==> src/rtl/serial_subtractor.sv <==
// Bit-serial two's-complement subtractor: diff = a - b - bin, one bit per clock, LSB first.
// Optional signed-overflow output enabled by defining SERIAL_SUB_OVF_EN.
module serial_subtractor #(
  parameter int WIDTH = 8
) (
  input  logic             clk,
  input  logic             rst_n,
  input  logic             start,
  output logic             start_ready,
  input  logic [WIDTH-1:0] a,
  input  logic [WIDTH-1:0] b,
  input  logic             bin,
  output logic [WIDTH-1:0] diff,
  output logic             bout,
  output logic             result_valid,
  input  logic             result_ready,
  output logic             busy
`ifdef SERIAL_SUB_OVF_EN
  ,
  output logic             ovf
`endif
);

  localparam int CW = (WIDTH > 1) ? $clog2(WIDTH) : 1;

  typedef enum logic [1:0] {
    IDLE  = 2'd0,
    SHIFT = 2'd1,
    DONE  = 2'd2
  } state_t;

  state_t           state;
  logic [WIDTH-1:0] a_sh;
  logic [WIDTH-1:0] b_sh;
  logic [WIDTH-1:0] res_sh;
  logic [WIDTH-1:0] res_next;
  logic [CW-1:0]    counter;
  logic             borrow;
  logic             d;
  logic             borrow_next;
`ifdef SERIAL_SUB_OVF_EN
  logic             a_msb;
  logic             b_msb;
`endif

  // Full-subtractor cell: returns {borrow_out, difference}.
  function automatic logic [1:0] full_sub(input logic x, input logic y, input logic bi);
    full_sub = {(~x & y) | (~(x ^ y) & bi), x ^ y ^ bi};
  endfunction

  // Current bit of the difference and the borrow into the next bit.
  always_comb begin
    {borrow_next, d} = full_sub(a_sh[0], b_sh[0], borrow);
    res_next         = {d, {(WIDTH-1){1'b0}}} | (res_sh >> 1);
  end

  // Control FSM, datapath shift registers and registered outputs.
  always_ff @(posedge clk or negedge rst_n) begin
    if (!rst_n) begin
      state        <= IDLE;
      a_sh         <= {WIDTH{1'b0}};
      b_sh         <= {WIDTH{1'b0}};
      res_sh       <= {WIDTH{1'b0}};
      counter      <= {CW{1'b0}};
      borrow       <= 1'b0;
      diff         <= {WIDTH{1'b0}};
      bout         <= 1'b0;
      result_valid <= 1'b0;
      busy         <= 1'b0;
      start_ready  <= 1'b1;
`ifdef SERIAL_SUB_OVF_EN
      a_msb        <= 1'b0;
      b_msb        <= 1'b0;
      ovf          <= 1'b0;
`endif
    end else begin
      case (state)
        IDLE: begin
          if (start) begin
            a_sh        <= a;
            b_sh        <= b;
            res_sh      <= {WIDTH{1'b0}};
            borrow      <= bin;
            counter     <= {CW{1'b0}};
            busy        <= 1'b1;
            start_ready <= 1'b0;
            state       <= SHIFT;
`ifdef SERIAL_SUB_OVF_EN
            a_msb       <= a[WIDTH-1];
            b_msb       <= b[WIDTH-1];
`endif
          end else begin
            state <= IDLE;
          end
        end
        SHIFT: begin
          a_sh    <= a_sh >> 1;
          b_sh    <= b_sh >> 1;
          res_sh  <= res_next;
          borrow  <= borrow_next;
          counter <= counter + {{(CW-1){1'b0}}, 1'b1};
          // The last bit is processed this cycle; publish the result directly.
          if (counter == CW'(WIDTH - 1)) begin
            state        <= DONE;
            busy         <= 1'b0;
            result_valid <= 1'b1;
            diff         <= res_next;
            bout         <= borrow_next;
`ifdef SERIAL_SUB_OVF_EN
            ovf          <= (a_msb ^ b_msb) & (d ^ a_msb);
`endif
          end else begin
            state <= SHIFT;
          end
        end
        DONE: begin
          if (result_ready) begin
            state        <= IDLE;
            result_valid <= 1'b0;
            start_ready  <= 1'b1;
          end else begin
            state <= DONE;
          end
        end
        default: begin
          state        <= IDLE;
          busy         <= 1'b0;
          result_valid <= 1'b0;
          start_ready  <= 1'b1;
        end
      endcase
    end
  end

endmodule

==> config.mk <==
export PLATFORM = asap7
export DESIGN_NAME = serial_subtractor
export DESIGN_NICKNAME = d
export VERILOG_FILES = /design/src/rtl/serial_subtractor.sv
export SDC_FILE = /design/constraint.sdc
export NUM_CORES = 1
export LEC_CHECK = 0
export BUFFER_PORTS_ARGS = -buffer_cell BUFx2_ASAP7_75t_R
export CORE_MARGIN = 1
export CORE_UTILIZATION = 25
export CORNER = TC
export DETAILED_ROUTE_END_ITERATION = 8
export SYNTH_ARGS = -nofsm -noshare
export SYNTH_HDL_FRONTEND = slang
export SYNTH_SLANG_ARGS = --single-unit
==> constraint.sdc <==
# times in ps, capacitances in fF
create_clock -name clk -period 370 [get_ports clk]
set_input_delay 74 -clock clk [delete_from_list [all_inputs] [get_ports clk]]
set_output_delay 74 -clock clk [all_outputs]
set_load 5 [all_outputs]
==> asap7_excerpts/config.mk <==
# Excerpt of asap7/config.mk
# A value set with ?= is a default, which the design's own settings replace.
export DONT_USE_CELLS          = *x1p*_ASAP7* *xp*_ASAP7*
export DONT_USE_CELLS          += SDF* ICG*
export IO_PLACER_H             ?= M4
export IO_PLACER_V             ?= M5
export PLACE_DENSITY ?= 0.60
export MIN_ROUTING_LAYER       ?= M2
export MIN_CLK_ROUTING_LAYER   ?= M4
export MAX_ROUTING_LAYER       ?= M7
==> asap7_excerpts/tech.lef <==
# Excerpt of asap7/lef/asap7_tech_1x_201209.lef
LAYER M2
  TYPE ROUTING ;
  DIRECTION HORIZONTAL ;
  WIDTH 0.018 ;
  PITCH 0.045 0.036 ;
END M2
LAYER M3
  TYPE ROUTING ;
  DIRECTION VERTICAL ;
  PITCH 0.036 ;
  WIDTH 0.018 ;
END M3
LAYER M4
  TYPE ROUTING ;
  DIRECTION HORIZONTAL ;
  PITCH 0.048 ;
  WIDTH 0.024 ;
END M4
LAYER M5
  TYPE ROUTING ;
  DIRECTION VERTICAL ;
  PITCH 0.048 ;
  WIDTH 0.024 ;
END M5
LAYER M6
  TYPE ROUTING ;
  DIRECTION HORIZONTAL ;
  PITCH 0.064 ;
  WIDTH 0.032 ;
END M6
LAYER M7
  TYPE ROUTING ;
  DIRECTION VERTICAL ;
  PITCH 0.064 ;
  WIDTH 0.032 ;
  TYPE ROUTING ;
  DIRECTION VERTICAL ;
END M7
# Excerpt of asap7/lef/asap7sc7p5t_28_R_1x_220121a.lef
SITE asap7sc7p5t
  CLASS CORE ;
  SIZE 0.054 BY 0.270 ;
END asap7sc7p5t
==> asap7_excerpts/setRC.tcl <==
# Excerpt of asap7/setRC.tcl
# Resistance in kohm and capacitance in fF, per um of wire. Final timing uses extracted values instead.
set_layer_rc -layer M2 -resistance 4.62311E-02 -capacitance 1.84542E-01
set_layer_rc -layer M3 -resistance 3.63251E-02 -capacitance 1.53955E-01
set_layer_rc -layer M4 -resistance 2.03083E-02 -capacitance 1.89434E-01
set_layer_rc -layer M5 -resistance 1.93005E-02 -capacitance 1.71593E-01
set_layer_rc -layer M6 -resistance 1.18619E-02 -capacitance 1.76146E-01
set_layer_rc -layer M7 -resistance 1.25311E-02 -capacitance 1.47030E-01
set_wire_rc -signal -resistance 3.23151E-02 -capacitance 1.73323E-01
set_wire_rc -clock -resistance 5.13971E-02 -capacitance 1.44549E-01
==> asap7_excerpts/cells.lib <==
/* Parts of the Liberty data used for synthesis and timing (excerpt, values as in the source). It
   holds, for a selection of cell families, the type with the most total area after synthesis of run
   1. Some cells of the worst setup path after layout of run 1 are included. Delay tables are given
   for some arcs of that path, cut to the rows and columns near its slews and loads. Where several
   tables fit an arc's edges, the slowest sets its delay; tables that set no delay on this path are
   left out. Units and nominal conditions, the same in each file, are given once. Everything else is
   left out. */
/* asap7/lib/NLDM/asap7sc7p5t_AO_RVT_TT_nldm_211120.lib.gz */
library (asap7sc7p5t_AO_RVT_TT_nldm_211120) {
  delay_model : table_lookup;
  capacitive_load_unit (1,ff);
  leakage_power_unit : "1pW";
  time_unit : "1ps";
  voltage_unit : "1V";
  input_threshold_pct_fall : 50;
  input_threshold_pct_rise : 50;
  nom_temperature : 25;
  nom_voltage : 0.7;
  output_threshold_pct_fall : 50;
  output_threshold_pct_rise : 50;
  slew_lower_threshold_pct_fall : 10;
  slew_lower_threshold_pct_rise : 10;
  slew_upper_threshold_pct_fall : 90;
  slew_upper_threshold_pct_rise : 90;
  operating_conditions (PVT_0P7V_25C) {
    process : 1;
    temperature : 25;
    voltage : 0.7;
  }
  lu_table_template (delay_template_7x7_x1) {
    variable_1 : input_net_transition;
    variable_2 : total_output_net_capacitance;
  }
  cell (AOI21x1_ASAP7_75t_R) {
    area : 0.11664;
    leakage_power () {
      value : 126.959;
    }
    pin (Y) {
      direction : output;
      function : "(!A1 * !B) + (!A2 * !B)";
      timing () {
        related_pin : "B";
        timing_sense : negative_unate;
        timing_type : combinational;
        when : "(A1 * !A2)";
        cell_rise (delay_template_7x7_x1) {
          index_1 ("5, 10, 20");
          index_2 ("0.36, 0.72");
          values ( \
            "8.80199, 10.2761", \
            "10.3047, 11.7541", \
            "13.0771, 14.8806" \
          );
        }
      }
    }
    pin (A1) {
      direction : input;
      capacitance : 1.11252;
    }
    pin (A2) {
      direction : input;
      capacitance : 0.963289;
    }
    pin (B) {
      direction : input;
      capacitance : 1.13437;
    }
  }
}
/* asap7/lib/NLDM/asap7sc7p5t_INVBUF_RVT_TT_nldm_220122.lib.gz */
library (asap7sc7p5t_INVBUF_RVT_TT_nldm_211120) {
  lu_table_template (delay_template_7x7_x1) {
    variable_1 : input_net_transition;
    variable_2 : total_output_net_capacitance;
  }
  cell (INVx4_ASAP7_75t_R) {
    area : 0.08748;
    pin (Y) {
      direction : output;
      function : "!A";
      timing () {
        related_pin : "A";
        timing_sense : negative_unate;
        timing_type : combinational;
        cell_fall (delay_template_7x7_x1) {
          index_1 ("80, 160");
          index_2 ("11.52, 23.04");
          values ( \
            "32.7445, 46.9008", \
            "43.6063, 62.9161" \
          );
        }
      }
    }
    pin (A) {
      direction : input;
      capacitance : 2.33645;
    }
  }
}
/* asap7/lib/NLDM/asap7sc7p5t_OA_RVT_TT_nldm_211120.lib.gz */
library (asap7sc7p5t_OA_RVT_TT_nldm_211120) {
  cell (OA211x2_ASAP7_75t_R) {
    area : 0.11664;
    leakage_power () {
      value : 158.446;
    }
    pin (Y) {
      direction : output;
      function : "(A1 * B * C) + (A2 * B * C)";
    }
    pin (A1) {
      direction : input;
      capacitance : 0.488092;
    }
    pin (A2) {
      direction : input;
      capacitance : 0.516908;
    }
    pin (B) {
      direction : input;
      capacitance : 0.393812;
    }
    pin (C) {
      direction : input;
      capacitance : 0.404454;
    }
  }
}
/* asap7/lib/NLDM/asap7sc7p5t_SEQ_RVT_TT_nldm_220123.lib */
library (asap7sc7p5t_SEQ_RVT_TT_nldm_220123) {
  lu_table_template (delay_template_7x7) {
    variable_1 : input_net_transition;
    variable_2 : total_output_net_capacitance;
  }
  cell (DFFASRHQNx1_ASAP7_75t_R) {
    area : 0.37908;
    leakage_power () {
      value : 288.555;
    }
    pin (QN) {
      direction : output;
      function : "IQN";
      timing () {
        related_pin : "CLK";
        timing_sense : non_unate;
        timing_type : rising_edge;
        cell_rise (delay_template_7x7) {
          index_1 ("20, 40");
          index_2 ("5.76, 11.52, 23.04");
          values ( \
            "84.197, 108.496, 154.343", \
            "89.7751, 114.05, 160.054" \
          );
        }
      }
    }
    pin (CLK) {
      direction : input;
      capacitance : 0.462899;
    }
    pin (D) {
      direction : input;
      capacitance : 0.561679;
    }
    pin (RESETN) {
      direction : input;
      capacitance : 0.73979;
    }
    pin (SETN) {
      direction : input;
      capacitance : 1.07945;
    }
    ff (IQN,IQNN) {
      clear : "!SETN";
      clocked_on : "CLK";
      next_state : "!D";
      preset : "!RESETN";
    }
  }
}
/* asap7/lib/NLDM/asap7sc7p5t_SIMPLE_RVT_TT_nldm_211120.lib.gz */
library (asap7sc7p5t_SIMPLE_RVT_TT_nldm_211120) {
  lu_table_template (delay_template_7x7_x1) {
    variable_1 : input_net_transition;
    variable_2 : total_output_net_capacitance;
  }
  cell (OR3x1_ASAP7_75t_R) {
    area : 0.08748;
    leakage_power () {
      value : 98.7865;
    }
    pin (Y) {
      direction : output;
      function : "(A) + (B) + (C)";
      timing () {
        related_pin : "B";
        timing_sense : positive_unate;
        timing_type : combinational;
        cell_fall (delay_template_7x7_x1) {
          index_1 ("40, 80");
          index_2 ("2.88, 5.76, 11.52, 23.04");
          values ( \
            "45.0603, 55.3883, 74.5117, 111.955", \
            "52.2006, 62.8343, 82.1971, 119.682" \
          );
        }
      }
    }
    pin (A) {
      direction : input;
      capacitance : 0.591509;
    }
    pin (B) {
      direction : input;
      capacitance : 0.553062;
    }
    pin (C) {
      direction : input;
      capacitance : 0.553348;
    }
  }
}
======== Use of the excerpt's cells after synthesis of run 1 ========
instances and area
  library cell      number  area (um2)
  DFFASRHQNx1       41      15.542
  AOI21x1           25      2.916
  OA211x2           15      1.750
  OR3x1             17      1.487
  INVx4             2       0.175
  other types (20)  82      6.853
  total             182     28.723

======== Worst setup path after layout of run 1, arc by arc ========
With extracted wires. A load is pins plus wire; the timer also models wire resistance, so a delay can differ from the table's value at that load.
launch
  path kind ............................... register to register
  launch clock arrival .................... 55.5 ps
arcs
  library cell  timing arc  edges       input wire delay (ps)  input transition (ps)  output load (fF)  cell delay (ps)  arrival at the output (ps)
  DFFASRHQNx1   CLK->QN     rise->rise  0.0                    24.1                   9.60              100.9            156.4
  INVx4         A->Y        rise->fall  1.4                    99.8                   13.30             36.6             194.5
  OR3x1         B->Y        fall->fall  0.4                    47.5                   8.46              64.7             259.6
  AND2x2        B->Y        fall->fall  1.9                    67.5                   1.31              36.8             298.3
  AOI21x1       B->Y        fall->rise  0.1                    11.5                   0.60              11.7             310.1
end of the path
  arrival ................................. 310.1 ps
  required time ........................... 407.5 ps
  path slack .............................. 97.4 ps

==> run summary, run 1 <==
The routing usage on M2 came out at 0.09074. In this run the most used layer during global routing was M2. The share of the cycle needed by the critical path after routing came out at 0.7369. For the count of endpoints failing hold in the final timing report, the log shows 0. The power density over the cells was 19,520 nW/um^2; the number of rows created at floorplan was 39. In this run, post-CTS repair resized a total of 0 instances. The clock tree synthesis step divided the H-tree into 2 levels. After legalization and detailed placement, the total HPWL measured 370.6 um. The required time of the critical path came out at 408 ps.

The core region is 112.6 sq um. Once the clock tree was built, the setup fixing pass inserted 0 buffers. The number of remaining DRC errors was 0. TritonCTS built the clock tree. In this run the count of I/O pins placed on the die edge is 33. The proportion of netlist area held by the largest area contributor was 0.5411. The class of the worst hold path is in -> reg.

Normalized max-slew margin: 0.4267. The share of layout cells above drive strength 1 is 0.2992. Between clock sinks in the finished design, the worst skew comes to 3.265 ps. The flow ran to the end, and the final reports show no timing, DRC or antenna violations.

The number of warnings reported in the yosys synthesis log was 1. For the number of nets in the final layout, the log shows 275. 0 antenna diodes ended up in the layout. The run gives 536 as the filler cell count in the final layout. The tools report the routed length on M2 as 206 um. After layout, the design draws a total of 0.6834 mW.

Setup repair after global routing left no endpoint under its margin. By count the netlist is led by DFFASRHQNx1, INVx1, AOI21x1. The transition time of the tightest slew-check pin is 183.5 ps.

By startpoint and endpoint, the worst setup path is classified as reg -> reg. The worst path meets setup with 97.36 ps of slack. The tools report the max-slew violation total from the final report as 0. After detailed routing, the number of vias per cell comes to 5.536. The fraction of registers with async set or reset after synthesis was 1.000.

The run gives 0.5411 as the sequential element share of the synthesized area. The post-layout minimum cycle time is 272.6 ps, and the synthesized instance count is 182. In the post-synthesis netlist, the biggest area contributors are DFFASRHQNx1, AOI21x1, OA211x2, OR3x1, INVx1. Clock-pin slew was measured on the worst setup and hold paths at 24 ps. The synthesis-stage register bit count is 41, and the floorplan die area is 161.7 sq um. Routed length on M3: 237 um. The longest clock path from root to sink contains 2 buffers. The tools report the total global routing track utilization as 0.04017. The tree built by TritonCTS fans out to 41 sinks.

Across the run, the number of max-cap violations was 0. From left edge to right edge, the die measures 12.72 um. Derived from the worst setup path, the maximum achievable clock frequency is 3668 MHz. The arrival time of data at the critical path endpoint was 310 ps; the port buffer count was 32. Clock tree synthesis selected as its root buffer the cell BUFx4.

Setup violations remaining at the end of the flow were counted as 0. The global-route wire length before repair was 845 um. For the starting density of the core, the log shows 0.2551. Before antenna repair, the detailed router went through 3 iterations. For the post-route setup TNS, the log shows 0 ps. After synthesis the cells add up to 28.72 sq um. Via count of the first global-routing pass: 1,750. The logs give 42 for the largest net degree at the start of global routing and 52 um for the wire length on M4. The maximum vdd drop was 6.102 mV. Along the worst path, the maximum fanout reaches 17. Per-cell routed wire length: 1.545 um. The tools report the kind of start point of the critical path as a register. For the routability congestion estimate, the log shows 0.5054.

The tools report the global routing M4 resource utilization as 0.01978. The overall die height was 12.72 um; the number of hold buffers added after CTS was 0. A synthesized cell averages 0.1578 sq um. Area growth from synthesis to final layout: 21.88%. In this run the remaining antenna-violating nets after routing total 0. The critical path endpoint category is a register.

The clock reaches the later pin of the worst-skew pair after 56 ps. The tools report the leftover overflow at the end of global routing as 0. Most common flop cell mapped by yosys: DFFASRHQNx1. Yosys instantiated no cell more often than DFFASRHQNx1. The analysis attributes to cell leakage a power of 19.43 nW.

The M3 global-route usage was 0.07530. Iteration-0 DRC count of the detailed router: 70. The pre-CTS worst setup slack came out at 96.73 ps. The number of buffers created by CTS came out at 5.

The total number of vias was 1,838. After synthesis, the netlist uses 25 different library cells. The dominant cell type by area after synthesis was DFFASRHQNx1. The run gives 513 um as the final wirelength.
final cells by class:
type | instances | area (sq um) | area share
Clock buffer | 6 | 0.6853 | 0.01958
Clock inverter | 2 | 0.1604 | 0.004581
Inverter | 33 | 1.531 | 0.04373
Multi-Input combinational cell | 97 | 10.51 | 0.3003
Sequential cell | 41 | 15.54 | 0.4440
Tap cell | 78 | 2.274 | 0.06497
Tie cell | 41 | 1.793 | 0.05123
Timing Repair Buffer | 34 | 2.508 | 0.07164
worst max-delay path: stages (launching register included):
cell	delay [ps]
DFFASRHQNx1	101
INVx4	37
OR3x1	65
AND2x2	37
AOI21x1	12
layout by cell type, fill, tap and decap left out, drive strengths merged:
master	Yosys	routed
AO22	2	2
AND3	1	1
AND2	8	8
INV	33	35
OR3	18	18
OA211	15	15
OAI21	4	4
AO21	4	4
FA	1	1
AO32	1	1
DFFASRHQN	41	41
BUF	10	40
OA21	6	6
OR2	1	1
NOR2	2	2
TIEHI	1	41
AOI21	25	25
NAND2	3	3
OAI22	6	6
cell families after synthesis:
logic type,share of synthesized area
other cells,0.001523
flops,0.5411
compound gates,0.2558
buf+inv,0.09137
fa+ha+maj,0.007107
simple gates,0.1030
metrics by stage:
step                utilization  cells  instance area, sq um  hold slack [ps]
floorplan                     -    222                 30.47            47.33
global placement         0.3034    324                 34.16            56.22
detailed placement       0.3034    324                 34.16            57.29
CTS                      0.3109    332                 35.01            32.86
global route             0.3109    332                 35.01            30.17
finish                   0.3109    332                 35.01            33.30
path summary, 6_finish.rpt:
kind                          start          end  slack [ps]  depth (start not counted)
max                        state[1]         bout          97                          4
min                            a[7]      a_sh[7]          33                          2
max reg2reg                state[1]         bout          97                          4
min reg2reg                 b_sh[1]      b_sh[1]          56                          1
max in group asynchronous     rst_n  start_ready         245                          1
min in group asynchronous     rst_n      diff[0]          44                          1
report_power, final:
group          switching [mW]  internal, mW  leakage (nW)
logic                   0.179         0.152          11.4
clock network          0.0447        0.0359          1.01
registers              0.0524         0.220          7.05
total                   0.276         0.408          19.4
sequential cells by signal, indices dropped and copies added, names as in the netlist, 2 cells and up:
| signal | cells |
|---|---|
| state | 2 |
| res_sh | 7 |
| b_sh | 8 |
| counter | 3 |
| a_sh | 8 |
| diff | 8 |
per-layer routing:
metal  vias to the layer above  part of all wire
M3                          93              0.46
M4                          20              0.10
M2                        1016              0.40
M1                         707                 -
M7                           -                 0
M6                           0                 0
M5                           2             0.033
Power figures use the tool's default switching activity.
==> run 2: changes to the inputs <==
clock period = 258 ps   (was 370 ps; I/O delays follow)
==> run 2 against run 1 <==
Via count up 4.0%; setup slack lost 78 ps; clock power is 44% higher; sequential power is 42% higher; first-iteration DRC count is 51% lower; hold slack worse by 25 ps; core utilization rose by 0.60 points; non-clock buffer count is 7 higher; critical path type unchanged; largest power group unchanged.
==> run summary, run 2 (synthesis results as in run 1) <==
The run finished with clean final reports. STA puts the critical path data required time at 312 ps. Once placement completed, the tool counted placed cells totaling 331. Pin placement for this block handled 33 I/O pins. The critical-path maximum fanout is 9, and the pre-CTS worst setup slack is 18.70 ps.

The final hold slack is 8.110 ps, and the number of rows created at floorplan is 39. The longest clock path from root to sink contains 2 buffers. Setup repair after global routing left no endpoint under its margin. Summed over all nets, the half-perimeter wirelength after detailed placement is 392.3 um. The post-detailed-route via-to-cell ratio came out at 5.637. The run gives 0 as the max-slew violation total from the final report. The logs give 161.7 sq um for the floorplan die area and 5 for the number of buffers created by CTS. Clock latency on the worst-skew pair, taken at its later pin, is 57 ps.

Leftover overflow at the end of global routing: 0. The endpoint identified for the worst register-to-register timing path is diff[7]. The run gives 0 as the post-CTS setup-driven buffer insertion count. Measured in cells, the most critical reg-to-reg path has a length of 4. In this run the static leakage power is 20.47 nW.

The starting density of the core is 0.2551, and the count of endpoints failing hold in the final timing report is 0. Maximum vdd drop: 7.475 mV. Clock skew on the completed layout was measured at 3.131 ps. Counting I/O delays and the setup requirement, the final critical path takes 238.5 ps. After global routing, the most crowded layer is M2. Per-cell routed wire length: 1.581 um. The min-delay analysis places its worst path in the category in -> async.

The design draws 1.001 mW. TritonCTS built the clock tree. The tools report the routing usage on M2 as 0.09862. The largest registers in the layout are a_sh: 8 flops, b_sh: 8 flops, diff: 8 flops. Global routing M4 resource utilization: 0.02075. For the arrival time of data at the critical path endpoint, the log shows 293 ps. The share of layout cells above drive strength 1 was 0.3180; the CTS H-tree depth was 2. Measured along the x axis, the die boundary spans 12.72 um. Critical path endpoint category: a register. Antenna diode count: 0. Compared with the post-synthesis result, the final layout area differs by 24.21%.

The tool flagged a number of max-cap violations equal to 0. STA classifies the critical path startpoint as a register. The final wirelength came out at 536 um. The pre-antenna-repair detailed-routing pass consisted of 3 iterations. Critical setup path kind: reg -> reg. The first global-routing pass estimated 868 um of wire. The share of the cycle needed by the critical path after routing was 0.9244.

For flop-to-flop paths, the worst setup slack is 20 ps. The logs give 41 for the total number of clock tree sinks and 27 for the largest net degree at the start of global routing. The total number of vias is 1,911, and the post-place instance area is 34.83 sq um. The normalized max-slew margin is 0.6220.

For the final standard cell count with taps included and fillers excluded, the log shows 339. The logs give 0.04146 for the total global routing track utilization and 4193 MHz for the highest achievable clock rate. Input and output buffers added on the ports amount to 32. The logs give 0 ps for the post-route setup TNS and 0 for the number of remaining DRC errors. The library cells used most frequently in the layout, excluding fill and tap cells, are DFFASRHQNx1, TIEHIx1, BUFx2. The clock-pin slew on the worst setup and hold paths is 26 ps, and the routability congestion estimate is 0.5074. Setup slack on the critical path of the routed design comes to 19.50 ps. The logs give 35.68 sq um for the final design instance area without fill and 0.3169 for the share of the core filled with cells in the final layout. After floorplanning, the core was sized to cover 112.6 sq um.

The power density over the cells works out to 28,060 nW/um^2. The startpoint identified for the worst register-to-register timing path is state[1]. The clock tree root buffer cell is BUFx4. The logs give 34 for the iteration-0 DRC count of the detailed router and 0 for the number of gates resized after CTS. The M3 global-route usage came out at 0.07436.

At the pin with the least slew margin, the transition time is 121.0 ps. The number of hold buffers added after CTS was 0; the number of nets in the final layout was 282. The logs give 1,764 for the via count of the first global-routing pass and 0 for the total of endpoints with negative setup slack in the final report. The overall die height is 12.72 um. The run gives 0 as the count of nets left with antenna violations after detail routing. The origin of the worst setup path was state[1].
## run 2: changes by cell type in the layout (fill, tap and decap cells not counted), sizes merged
cell  previous run  this run
BUF             40        47
## run 2: routing by layer
layer,routed length (um),vias up
M3,250,101
M5,12,0
M2,220,1072
M7,0,-
M4,53,17
M1,-,721
M6,0,0
## run 2: how the worst max path moves through the flow
stage,cells after the start,slack (ps),to
2_1_floorplan,5,15,bout
3_3_place_gp,4,18,diff[5]
3_5_place_dp,4,19,diff[4]
4_1_cts,4,19,diff[7]
5_1_grt,4,11,diff[7]
6_report,4,20,diff[7]
## run 2: report_power, final
part	internal, mW	total [mW]	switching [mW]
combinational	0.230	0.500	0.270
sequential	0.316	0.385	0.0694
clock	0.0515	0.116	0.0644
## run 2: cell type report
class	instances	area [sq um]
clock inverters	2	0.1604
inverters	33	1.531
multi-input cells	97	10.51
tie cells	41	1.793
flip-flops and latches	41	15.54
fillers	567	76.91
repair buffers	41	3.178
well taps	78	2.274
clock buffers	6	0.6853
## run 2: worst max-delay path: stages, from the launching register on
cell and delay, ps:
DFFASRHQNx1 74, BUFx3 36, NAND2x2 31, NOR2x1 51, OA21x2 40
